`src/rtl/dds_sweep_controller_if.sv`:
```
// Config handshake bundle for the DDFS sweep sequencer.
// master: host drives cfg_valid and the sweep words; slave: sequencer returns cfg_ready.
interface dds_sweep_controller_if #(
    parameter int FTW_W   = 32,
    parameter int DWELL_W = 16
);
    logic               cfg_valid;
    logic               cfg_ready;
    logic [FTW_W-1:0]   cfg_start_ftw;
    logic [FTW_W-1:0]   cfg_stop_ftw;
    logic [FTW_W-1:0]   cfg_step_ftw;
    logic [DWELL_W-1:0] cfg_dwell;
    logic [1:0]         cfg_mode;

    modport master (
        output cfg_valid, cfg_start_ftw, cfg_stop_ftw,
        output cfg_step_ftw, cfg_dwell, cfg_mode,
        input  cfg_ready
    );

    modport slave (
        input  cfg_valid, cfg_start_ftw, cfg_stop_ftw,
        input  cfg_step_ftw, cfg_dwell, cfg_mode,
        output cfg_ready
    );
endinterface

```
`src/rtl/dds_sweep_controller.sv`:
```
// Linear FTW sweep sequencer (single / repeat / up-down) for the DDFS phase accumulator.
// Ports: clk, reset (async high), cfg (config handshake), start/abort in; ftw_out, ftw_valid, acc_clr, step_tick, busy, done out.
module dds_sweep_controller #(
    parameter int FTW_W   = 32,
    parameter int DWELL_W = 16
) (
    input  logic               clk,
    input  logic               reset,
    dds_sweep_controller_if.slave cfg,
    input  logic               start,
    input  logic               abort,
    output logic [FTW_W-1:0]   ftw_out,
    output logic               ftw_valid,
    output logic               acc_clr,
    output logic               step_tick,
    output logic               busy,
    output logic               done
);
    typedef enum logic [1:0] {IDLE, RUN, DONE} state_t;

    state_t             state, state_n;
    logic [FTW_W-1:0]   start_r, stop_r, step_r;
    logic [DWELL_W-1:0] dwell_r;
    logic [1:0]         mode_r;

    logic [DWELL_W-1:0] cnt, cnt_n;
    logic [FTW_W-1:0]   ftw_n;
    logic               dir_dn, dir_dn_n;
    logic               valid_n, clr_n, tick_n, busy_n, done_n;

    // One extra bit so the add cannot wrap and the subtract exposes a borrow.
    logic [FTW_W:0]     sum, diff;
    logic [FTW_W-1:0]   up_val, dn_val;
    logic               degen;

    assign cfg.cfg_ready = (state == IDLE);

    assign sum    = {1'b0, ftw_out} + {1'b0, step_r};
    assign diff   = {1'b0, ftw_out} - {1'b0, step_r};
    assign up_val = (sum > {1'b0, stop_r}) ? stop_r : sum[FTW_W-1:0];
    assign dn_val = (diff[FTW_W] || diff[FTW_W-1:0] < start_r)
                  ? start_r : diff[FTW_W-1:0];
    assign degen  = (step_r == '0) || (start_r >= stop_r);

    always_ff @(posedge clk or posedge reset) begin
        if (reset) begin
            start_r <= '0;
            stop_r  <= '0;
            step_r  <= '0;
            dwell_r <= '0;
            mode_r  <= '0;
        end else if (cfg.cfg_valid && state == IDLE) begin
            start_r <= cfg.cfg_start_ftw;
            stop_r  <= cfg.cfg_stop_ftw;
            step_r  <= cfg.cfg_step_ftw;
            dwell_r <= cfg.cfg_dwell;
            mode_r  <= cfg.cfg_mode;
        end
    end

    always_ff @(posedge clk or posedge reset) begin
        if (reset) begin
            state     <= IDLE;
            cnt       <= '0;
            dir_dn    <= 1'b0;
            ftw_out   <= '0;
            ftw_valid <= 1'b0;
            acc_clr   <= 1'b0;
            step_tick <= 1'b0;
            busy      <= 1'b0;
            done      <= 1'b0;
        end else begin
            state     <= state_n;
            cnt       <= cnt_n;
            dir_dn    <= dir_dn_n;
            ftw_out   <= ftw_n;
            ftw_valid <= valid_n;
            acc_clr   <= clr_n;
            step_tick <= tick_n;
            busy      <= busy_n;
            done      <= done_n;
        end
    end

    always_comb begin
        state_n  = state;
        cnt_n    = cnt;
        dir_dn_n = dir_dn;
        ftw_n    = ftw_out;
        valid_n  = ftw_valid;
        busy_n   = busy;
        clr_n    = 1'b0;
        tick_n   = 1'b0;
        done_n   = 1'b0;
        unique case (state)
            IDLE: begin
                valid_n = 1'b0;
                busy_n  = 1'b0;
                if (start && !abort) begin
                    state_n  = RUN;
                    ftw_n    = start_r;
                    cnt_n    = dwell_r;
                    dir_dn_n = 1'b0;
                    valid_n  = 1'b1;
                    busy_n   = 1'b1;
                    clr_n    = 1'b1;
                end
            end
            RUN: begin
                if (abort) begin
                    state_n = IDLE;
                    valid_n = 1'b0;
                    busy_n  = 1'b0;
                end else if (cnt != '0) begin
                    cnt_n = cnt - 1'b1;
                end else begin
                    // End of dwell: advance, reload, turn around, or finish.
                    cnt_n  = dwell_r;
                    tick_n = 1'b1;
                    if (degen) begin
                        state_n = DONE;
                    end else if (!dir_dn) begin
                        if (ftw_out != stop_r) begin
                            ftw_n = up_val;
                        end else begin
                            unique case (mode_r)
                                2'd1: begin
                                    ftw_n = start_r;
                                    clr_n = 1'b1;
                                end
                                2'd2: begin
                                    dir_dn_n = 1'b1;
                                    ftw_n    = dn_val;
                                end
                                default: state_n = DONE;
                            endcase
                        end
                    end else if (ftw_out != start_r) begin
                        ftw_n = dn_val;
                    end else begin
                        dir_dn_n = 1'b0;
                        ftw_n    = up_val;
                    end
                    if (state_n == DONE) begin
                        tick_n  = 1'b0;
                        valid_n = 1'b0;
                        busy_n  = 1'b0;
                        done_n  = 1'b1;
                    end
                end
            end
            DONE: begin
                state_n = IDLE;
                valid_n = 1'b0;
                busy_n  = 1'b0;
            end
            default: state_n = IDLE;
        endcase
    end
endmodule

```
`src/flat_wrapper.sv`:
```
// flat-port wrapper written by rule: the top's interface ports become plain ports
module dds_sweep_controller_flat 
#(
    parameter int FTW_W   = 32,
    parameter int DWELL_W = 16
)
  (clk, reset, start, abort, ftw_out, ftw_valid, acc_clr, step_tick, busy, done, cfg_cfg_valid, cfg_cfg_start_ftw, cfg_cfg_stop_ftw, cfg_cfg_step_ftw, cfg_cfg_dwell, cfg_cfg_mode, cfg_cfg_ready);
  dds_sweep_controller_if #(.FTW_W(FTW_W), .DWELL_W(DWELL_W)) cfg_i ();
  input  logic clk;
  input  logic reset;
  input  logic start;
  input  logic abort;
  output logic [FTW_W-1:0] ftw_out;
  output logic ftw_valid;
  output logic acc_clr;
  output logic step_tick;
  output logic busy;
  output logic done;
  input wire logic [$bits(cfg_i.cfg_valid)-1:0] cfg_cfg_valid;
  input wire logic [$bits(cfg_i.cfg_start_ftw)-1:0] cfg_cfg_start_ftw;
  input wire logic [$bits(cfg_i.cfg_stop_ftw)-1:0] cfg_cfg_stop_ftw;
  input wire logic [$bits(cfg_i.cfg_step_ftw)-1:0] cfg_cfg_step_ftw;
  input wire logic [$bits(cfg_i.cfg_dwell)-1:0] cfg_cfg_dwell;
  input wire logic [$bits(cfg_i.cfg_mode)-1:0] cfg_cfg_mode;
  output wire logic [$bits(cfg_i.cfg_ready)-1:0] cfg_cfg_ready;
  assign cfg_i.cfg_valid = cfg_cfg_valid;
  assign cfg_i.cfg_start_ftw = cfg_cfg_start_ftw;
  assign cfg_i.cfg_stop_ftw = cfg_cfg_stop_ftw;
  assign cfg_i.cfg_step_ftw = cfg_cfg_step_ftw;
  assign cfg_i.cfg_dwell = cfg_cfg_dwell;
  assign cfg_i.cfg_mode = cfg_cfg_mode;
  assign cfg_cfg_ready = cfg_i.cfg_ready;
  dds_sweep_controller #(.FTW_W(FTW_W), .DWELL_W(DWELL_W)) u_core (.clk(clk), .reset(reset), .cfg(cfg_i), .start(start), .abort(abort), .ftw_out(ftw_out), .ftw_valid(ftw_valid), .acc_clr(acc_clr), .step_tick(step_tick), .busy(busy), .done(done));
endmodule
```
`config.mk`:
```
export PLATFORM = asap7
export DESIGN_NAME = dds_sweep_controller_flat
export DESIGN_NICKNAME = d
export VERILOG_FILES = /design/src/rtl/dds_sweep_controller_if.sv /design/src/rtl/dds_sweep_controller.sv /design/src/flat_wrapper.sv
export SDC_FILE = /design/constraint.sdc
export NUM_CORES = 1
export LEC_CHECK = 0
export BUFFER_PORTS_ARGS = -buffer_cell BUFx4_ASAP7_75t_R
export CAP_MARGIN = 25
export CORE_MARGIN = 2
export CORE_UTILIZATION = 40
export CORNER = WC
export CTS_CLUSTER_SIZE = 30
export DETAILED_ROUTE_END_ITERATION = 10
export GPL_ROUTABILITY_DRIVEN = 0
export PLACE_DENSITY = 0.59
export SYNTH_ARGS = -nofsm -noshare
export SYNTH_HDL_FRONTEND = slang
export SYNTH_SLANG_ARGS = --single-unit
```
`constraint.sdc`:
```
# times in ps, capacitances in fF
create_clock -name clk -period 950 [get_ports clk]
set_input_delay 142.5 -clock clk [delete_from_list [all_inputs] [get_ports clk]]
set_output_delay 142.5 -clock clk [all_outputs]
set_load 5 [all_outputs]
```
==> run_results.csv, run 1 <==
group,metric,value,unit
outcome,status,"complete, but fails checks",
outcome,violations,"setup timing",
grt,grt_pass1_vias,23160,
timing,setup_ws,-119.1,ps
setup_path,crit_slowest_cell,"DFFASRHQNx1",
power,power.density,7234,nW/um2
synthesis,yosysWarnings,1,
drt,wire_per_inst,3.246,um
grt,grt_pass1_wl,14640,um
synthesis,synth_seq_cells,169,
timing,tightest_slew,242.6,ps
setup_path,cp.required,1036,ps
synthesis,postSynthCellCount,2267,
grt,overflow,0,
cts,cts-root-buf,"BUFx8",
setup_path,reg2reg_from,"u_core.step_r[0]",
placed_design,place_ws,-108.5,ps
placed_design,placed_cells,3130,
setup_path,cp_max_fo,14,
timing,relSlewSlack,24.18,%
cts,clk_latency,128,ps
drt,num_vias,26500,
setup_path,critPathLaunch,"u_core.step_r[0]",
grt,grt_usage,12.81,%
timing,setup_viol,32,
drt,drt_iter0_drc,688,
layout,syn_to_final_growth,22.89,%
hold_path,hold_path_class,"input pin to flop",
setup_path,cpMostUsedCell,"AO221x1",
timing,finalSetupTns,-3471,ps
timing,grt_setup_unrepaired,"true",
synthesis,synth_area_leaders,"DFFASRHQNx1 22%, OA21x2 7.9%, AO21x1 7.0%",
setup_path,crit_type,"flop to flop",
cts,cts_tree,"built",
layout,nNetsFinal,3043,
synthesis,ys.flop_type,"DFFASRHQNx1",
cts,cts_max_path_buffers,2,
setup_path,path_buf_inv,4,
layout,drive_gt1_share,50.46,%
floorplan,die_x,30.68,um
floorplan,initial_utilization,40.42,%
cts,htreeDepth,4,
hold_path,worstHoldStart,"cfg_cfg_stop_ftw[29]",
cts,cts_inserted_buffers,17,
synthesis,synth.largest_area_cell,"DFFASRHQNx1",
timing,max_freq,935.4,MHz
floorplan,rows,98,
grt,grt_max_degree,79,
drt,drc,0,
layout,seq_area,64.06,um2
setup_path,worst_setup_path_end_kind,"flop",
layout,final_cells,3181,
floorplan,io_pins,157,
synthesis,yosysUniqueCellTypes,47,
timing,min_period_over_period,112.5,%
power,leakage,3711,nW
synthesis,synth_area_per_cell,0.1256,um2
synthesis,synth-seq-area-share,22.50,%
drt,drt-vias-per-instance,8.332,
layout,num-fill-cells,3872,
cts,path_clk_slew,22,ps
setup_path,worstPathArrival,1155,ps
drt,drtPass1Iterations,5,
synthesis,async_reset_ff_share,100.0,%
power,power,2.531,mW
floorplan,dieArea,941.3,um2
timing,hold_viol,0,
timing,period_needed,1069,ps
drt,drtAntennaViolNets,0,
cts,cts_hold_buf,0,
power,vdd_drop_max,3.458,mV
floorplan,die_y,30.68,um
placed_design,dp_hpwl,8249,um
job,max_cap_violations,0,
setup_path,critPathLaunchType,"flop",
layout,n_antenna_cell,0,
floorplan,core,704.4,um2
synthesis,synth_most_common_cell,"AO21x1",
timing,finClkSkew,16.08,ps
layout,multiInputGateArea,199.8,um2
timing,maxSlewViolCount,0,
drt,drt-total-wl,10330,um
synthesis,synth_area,284.7,um2
synthesis,synth_top_area_share,22.50,%
synthesis,synthTopCellsByCount,"229 x AO21x1, 220 x OA21x2, 169 x DFFASRHQNx1",
placed_design,io_buffers,156,
setup_path,path_cells,"INVx2 -> NAND2x1 -> FAx1 -> NOR2x1 -> AO221x1 -> AO221x1 -> AO31x2 -> AO221x1 -> BUFx2 -> XNOR2x2 -> XNOR2x2 -> AND4x2 -> AND5x1 -> AOI221x1 -> OA211x2 -> OR3x1 -> BUFx6f -> BUFx6f -> OR2x2 -> AO31x2 -> OAI21x1",
setup_path,critPathTopFamily,"compound AO/OA/AOI/OAI gates",
setup_path,cpPeakStageDelay,99,ps
cts,clkSinkCount,169,
timing,whs,58.82,ps
## worst min-delay path, delay by kind of cell
family / cells / cell delay, ps
buffers and inverters: 1 / 34
and+or+nand+nor: 1 / 17
AOI/OAI and AO/OA: 1 / 12
## per-layer routing
| layer | global-route usage [%] | up-vias | wire length [um] |
|---|---|---|---|
| M1 | - | 9294 | - |
| M2 | 28.88 | 14800 | 3574 |
| M3 | 25.22 | 2164 | 4862 |
| M4 | 5.155 | 239 | 1492 |
| M5 | 3.363 | 7 | 389 |
| M6 | 0 | 0 | 8 |
| M7 | 0 | - | 0 |
## worst paths after layout
path,end,slack [ps],depth (start not counted)
min in group asynchronous,u_core.step_r[0],66,2
worst max register to register,u_core.ftw_out[16],-119,21
worst max-delay path,u_core.ftw_out[16],-119,21
worst min-delay path,u_core.stop_r[29],59,3
max in group asynchronous,u_core.ftw_out[16],661,3
worst min register to register,u_core.cnt[6],85,1
## logic make-up after synthesis
group / after synthesis / synth area share [%]
compound gates: 811 / 34.06
simple gates: 708 / 22.95
buf+inv: 343 / 7.537
xor+xnor: 196 / 11.10
flops: 169 / 22.50
fa+ha+maj: 39 / 1.848
other cells: 1 / 0.01536
## cell usage in the layout, fill, tap and decap left out, types with 82 or more instances in the layout
master | netlist | final
AND2x2 | 118 | 117
AND3x1 | 84 | 82
AO21x1 | 229 | 229
BUFx2 | 135 | 380
BUFx4 | 0 | 156
DFFASRHQNx1 | 169 | 169
INVx1 | 161 | 159
NAND2x1 | 148 | 140
OA21x2 | 220 | 220
OR2x2 | 91 | 91
TIEHIx1 | 1 | 169
XNOR2x2 | 115 | 115
## final cells by class
type / instances / area share (%)
repair buffers: 643 / 15.92
multi-input cells: 1754 / 57.10
well taps: 246 / 2.050
flip-flops and latches: 169 / 18.31
clock inverters: 14 / 0.7791
tie cells: 169 / 2.112
inverters: 168 / 2.158
clock buffers: 18 / 1.575
## through the flow
stage,instance area (um2),util [%]
floorplan,293.5,-
finish,349.9,49.68
detailed placement,339.3,48.17
global placement,339.3,48.17
CTS,349.1,49.56
global route,349.9,49.68
## flip-flops by register name, summed over array words and instances (netlist names), 2 cells and up
signal and flops:
u_core.mode_r 2, u_core.ftw_out 32, u_core.cnt 16, u_core.dwell_r 16
u_core.start_r 32, u_core.step_r 32, u_core.state 2, u_core.stop_r 32
## power by group
group | switching, mW | total [mW] | internal, mW
Sequential | 0.0662 | 0.275 | 0.208
Clock | 0.0878 | 0.196 | 0.108
Combinational | 0.992 | 2.06 | 1.07
Total | 1.15 | 2.53 | 1.38
## what timing repair did
action	CTS	global route
resized for setup	19	9
cloned	5	1
pin swaps	5	9
endpoints found under the setup margin	32	32
setup buffers	8	5
Power figures use the tool's default switching activity.
==> inputs of run 2 (changes only) <==
==> constraint.sdc (replaced) <==
# times in ps, capacitances in fF
create_clock -name clk -period 890 [get_ports clk]
set_input_delay 133.5 -clock clk [delete_from_list [all_inputs] [get_ports clk]]
set_output_delay 133.5 -clock clk [all_outputs]
set_load 5 [all_outputs]
==> run 2 against run 1 <==
- the run still ends with setup timing unresolved
- global-route usage grew 0.12 points
- final area grew 1.7%
- via count grew 2.0%
- first-iteration DRC count grew 3.2%
- critical endpoint is now u_core.ftw_out[25]
==> run_results.csv, run 2 (synthesis gave the netlist of run 1 again) <==
group,metric,value,unit
cts,cts-root-buf,"BUFx8",
setup_path,worst_setup_path_end_kind,"flop",
cts,clk_latency,128,ps
timing,hold_viol,0,
placed_design,dp_hpwl,8398,um
layout,postLayoutCoreUtil,50.54,%
placed_design,io_buffers,156,
floorplan,dieArea,941.3,um2
timing,finClkSkew,16.41,ps
cts,htreeDepth,4,
timing,tightest_slew,278.8,ps
timing,max_freq,923.8,MHz
outcome,status,"complete, but fails checks",
power,vdd_drop_max,4.046,mV
cts,clkSinkCount,169,
timing,finalSetupTns,-5822,ps
cts,path_clk_slew,22,ps
timing,setup_ws,-192.5,ps
setup_path,cpPeakStageDelay,102,ps
power,leakage,3808,nW
layout,drive_gt1_share,51.68,%
grt,grt_max_degree,73,
layout,multiInputGateArea,199.9,um2
drt,drt_iter0_drc,710,
job,max_cap_violations,0,
layout,syn_to_final_growth,25.03,%
drt,drt-vias-per-instance,8.300,
drt,num_vias,27030,
setup_path,worstPathArrival,1189,ps
layout,num-fill-cells,3817,
drt,drtAntennaViolNets,0,
power,power,2.757,mW
timing,maxSlewViolCount,0,
setup_path,critPathTopFamily,"compound AO/OA/AOI/OAI gates",
grt,overflow,0,
floorplan,die_x,30.68,um
timing,period_needed,1083,ps
layout,seq_area,64.06,um2
grt,grt_pass1_wl,14750,um
drt,drc,0,
timing,grt_setup_unrepaired,"true",
setup_path,crit_slowest_cell,"DFFASRHQNx1",
cts,cts_tree,"built",
timing,whs,48.51,ps
floorplan,io_pins,157,
floorplan,core,704.4,um2
power,power.density,7744,nW/um2
setup_path,ff2ff_setup_slack,-193,ps
grt,grt_pass1_vias,23430,
timing,relSlewSlack,12.87,%
setup_path,path_cells,"INVx2 -> NAND2x1 -> FAx1 -> NOR2x1 -> AO221x1 -> AO221x1 -> AO31x2 -> AO221x1 -> AO221x1 -> XNOR2x1 -> XNOR2x2 -> OR5x1 -> OR3x1 -> OA211x2 -> OR3x2 -> BUFx6f -> AND3x1 -> OR4x1 -> AO221x2",
cts,cts_max_path_buffers,2,
setup_path,cpMostUsedCell,"AO221x1",
drt,drt-total-wl,10500,um
drt,wire_per_inst,3.222,um
setup_path,cp.required,996,ps
cts,cts_hold_buf,0,
setup_path,critPathLaunch,"u_core.step_r[0]",
grt,grt_usage,12.93,%
hold_path,worstHoldStart,"cfg_cfg_stop_ftw[29]",
drt,drtPass1Iterations,5,
outcome,violations,"setup timing",
setup_path,crit_type,"flop to flop",
cts,cts_inserted_buffers,17,
timing,min_period_over_period,121.6,%
setup_path,critPathLaunchType,"flop",
layout,mostFrequentLayoutCells,"452 x BUFx2, 229 x AO21x1, 220 x OA21x2",
hold_path,hold_path_class,"input pin to flop",
floorplan,rows,98,
setup_path,path_buf_inv,2,
setup_path,reg2reg_from,"u_core.step_r[0]",
layout,final_common_cell,"BUFx2",
layout,nNetsFinal,3120,
timing,setup_viol,32,
floorplan,initial_utilization,40.42,%
setup_path,cp_max_fo,8,
layout,n_antenna_cell,0,
floorplan,die_y,30.68,um
run 2: cell types whose count changed in the layout (fill, tap and decap cells not counted), moves of 3 or more:
| cell | delta |
|---|---|
| INVx4 | +3 |
| BUFx10 | -3 |
| BUFx12f | +3 |
| BUFx6f | +5 |
| BUFx2 | +72 |
run 2: worst paths after layout:
path	cells past startpoint	to
worst min-delay path	3	u_core.stop_r[29]
worst max register to register	19	u_core.ftw_out[25]
worst min register to register	1	u_core.cnt[6]
min in group asynchronous	2	u_core.start_r[3]
max in group asynchronous	3	u_core.start_r[22]
worst max-delay path	19	u_core.ftw_out[25]
run 2: area by class of cell:
type	count	area share, %
multi-input combinational	1754	56.16
sequential	169	17.99
timing repair buffer	720	17.39
inverter	168	2.121
tie	169	2.076
tap	246	2.015
clock buffer	17	1.491
clock inverter	14	0.7535
run 2: repair_timing:
item / in CTS / in global routing
endpoints found under the setup margin: 32 / 32
pin swaps: 14 / 2
gates cloned: 6 / 1
gates resized for setup: 28 / 6
setup buffers: 13 / 5
run 2: routing by layer:
metal  GRT usage, %  routed length, um
M2            29.11               3645
M3            25.59               4940
M4            5.143               1506
M5            3.337                397
M6                0                  4
M7                0                  0
run 2: per-stage QoR:
| step | std cells | worst slack (ps) | instance area, um2 |
|---|---|---|---|
| final | 3257 | -192.5 | 356.0 |
| after global placement | 3201 | -165.0 | 344.6 |
| after global routing | 3257 | -200.3 | 356.0 |
| after CTS | 3251 | -171.4 | 355.4 |
| after detailed placement | 3201 | -180.8 | 344.6 |
| after floorplan | 2435 | -144.7 | 293.5 |
run 2: report_power, final:
part,total [mW],switching (mW),internal (mW)
sequential,0.289,0.0663,0.222
combinational,2.27,1.08,1.18
clock,0.202,0.0919,0.110
total,2.76,1.24,1.51
run 2: worst min-delay path, stage by stage:
cell	delay, ps
BUFx4	34
NOR2x1	17
AOI21x1	12
==> inputs of run 3 (changes only) <==
--- a/config.mk
+++ b/config.mk
@@ -7,13 +7,14 @@
 export LEC_CHECK = 0
 export BUFFER_PORTS_ARGS = -buffer_cell BUFx4_ASAP7_75t_R
 export CAP_MARGIN = 25
-export CORE_MARGIN = 2
+export CORE_MARGIN = 1
 export CORE_UTILIZATION = 40
 export CORNER = WC
 export CTS_CLUSTER_SIZE = 30
 export DETAILED_ROUTE_END_ITERATION = 10
 export GPL_ROUTABILITY_DRIVEN = 0
 export PLACE_DENSITY = 0.59
+export SKIP_CTS_REPAIR_TIMING = 1
 export SYNTH_ARGS = -nofsm -noshare
 export SYNTH_HDL_FRONTEND = slang
 export SYNTH_SLANG_ARGS = --single-unit
==> run 3 against run 2 <==
- sequential power is essentially flat
- highest routed layer is now M7
- register-to-register slack gained 6 ps
- total power shrank 0.11%
- count of clock-buffer cells in the layout is the same
- core utilization shrank 0.066 points
- die area shrank 13%
- the run still ends with setup timing unresolved
- final cell count is essentially flat
- critical endpoint unchanged
- final area shrank 0.13%
==> run_results.csv, run 3 (synthesis gave the netlist of run 1 again) <==
group,metric,value,unit
setup_path,crit_type,"flop to flop",
drt,drtPass1Iterations,4,
power,vdd_drop_max,2.973,mV
job,max_cap_violations,0,
floorplan,die_x,28.68,um
cts,clk_latency,129,ps
timing,setup_viol,32,
timing,min_period_over_period,121.0,%
drt,drtAntennaViolNets,0,
power,leakage,3781,nW
floorplan,dieArea,822.5,um2
grt,grt_pass1_vias,23540,
setup_path,critPathLaunchType,"flop",
timing,whs,50.48,ps
timing,relSlewSlack,20.01,%
floorplan,rows,98,
setup_path,cp_max_fo,12,
drt,drt-vias-per-instance,8.327,
floorplan,io_pins,157,
floorplan,initial_utilization,40.42,%
power,power.density,7745,nW/um2
setup_path,cp.required,995,ps
timing,period_needed,1077,ps
timing,max_freq,928.6,MHz
cts,path_clk_slew,24,ps
layout,final_cells,3255,
cts,cts-root-buf,"BUFx8",
timing,maxSlewViolCount,0,
placed_design,dp_hpwl,8070,um
grt,grt_pass1_wl,14460,um
cts,htreeDepth,4,
drt,wire_per_inst,3.159,um
setup_path,ff2ff_setup_slack,-187,ps
grt,grt_usage,14.42,%
drt,num_vias,27100,
outcome,violations,"setup timing",
layout,mostFrequentLayoutCells,"450 x BUFx2, 229 x AO21x1, 220 x OA21x2",
hold_path,hold_path_class,"input pin to flop",
setup_path,worstPathArrival,1182,ps
drt,drt-total-wl,10280,um
layout,final_common_cell,"BUFx2",
outcome,status,"complete, but fails checks",
floorplan,die_y,28.68,um
drt,drc,0,
setup_path,worst_setup_path_end_kind,"flop",
placed_design,placed_cells,3207,
timing,setup_ws,-186.8,ps
layout,syn_to_final_growth,24.86,%
grt,overflow,0,
timing,grt_setup_unrepaired,"true",
cts,cts_inserted_buffers,17,
layout,postLayoutCoreUtil,50.47,%
cts,cts_max_path_buffers,2,
placed_design,io_buffers,156,
drt,drt_iter0_drc,644,
floorplan,core,704.4,um2
timing,hold_viol,0,
grt,grt_max_degree,85,
power,power,2.754,mW
timing,tightest_slew,256.0,ps
layout,nNetsFinal,3118,
cts,clkSinkCount,169,
placed_design,place_ws,-180.5,ps
layout,n_antenna_cell,0,
layout,drive_gt1_share,51.68,%
timing,finClkSkew,17.99,ps
cts,cts_tree,"built",
-- run 3: changes by cell type in the layout (fill, tap and decap cells not counted), sizes merged --
cell and change:
BUF -2, CKINVDC +2, INV -2
-- run 3: path summary, 6_finish.rpt --
check                                            from                  to  cells after the start
worst max-delay path                 u_core.step_r[0]  u_core.ftw_out[25]                     20
worst min-delay path            cfg_cfg_start_ftw[12]  u_core.start_r[12]                      2
worst max register to register       u_core.step_r[0]  u_core.ftw_out[25]                     20
worst min register to register          u_core.cnt[6]       u_core.cnt[6]                      1
max in group asynchronous                       reset   u_core.step_r[24]                      3
min in group asynchronous                       reset   u_core.ftw_out[0]                      2
-- run 3: critical path, cell delays in order, from the launching register on --
cell and delay (ps):
DFFASRHQNx1 99, INVx2 21, NAND2x1 19, FAx1 59, NOR2x1 36, AO221x1 68
AO221x1 59, AO31x2 40, AO221x1 56, BUFx3 34, XNOR2x2 45, XNOR2x2 46
AND4x1 57, AND5x1 62, AOI221x1 33, OA211x2 64, OR3x2 71, BUFx6f 42
AND3x1 31, OR4x1 56, AO221x2 54
-- run 3: power breakdown --
| group | switching, mW | total [mW] | internal [mW] |
|---|---|---|---|
| clock | 0.0964 | 0.209 | 0.112 |
| combinational | 1.08 | 2.26 | 1.17 |
| sequential | 0.0660 | 0.289 | 0.222 |
| total | 1.24 | 2.75 | 1.51 |
-- run 3: area by class of cell --
type | count | area [um2]
timing repair buffer | 718 | 60.97
inverter | 168 | 7.567
sequential | 169 | 64.06
clock buffer | 17 | 5.307
multi-input combinational | 1754 | 199.9
fill | 3875 | 348.9
tap | 246 | 7.173
clock inverter | 14 | 3.208
tie | 169 | 7.392
-- run 3: per-stage QoR --
step                instance area [um2]  setup TNS [ps]
floorplan                         293.5           -4211
global placement                  344.9           -4998
detailed placement                344.9           -5299
CTS                               353.4           -5744
global route                      355.5           -6056
finish                            355.5           -5635
-- run 3: layer usage --
metal	global-route usage (%)	wire length, um
M7	0.1419	11
M5	3.206	306
M6	0.007469	0
M4	5.090	1441
M2	32.96	3547
M3	29.03	4973
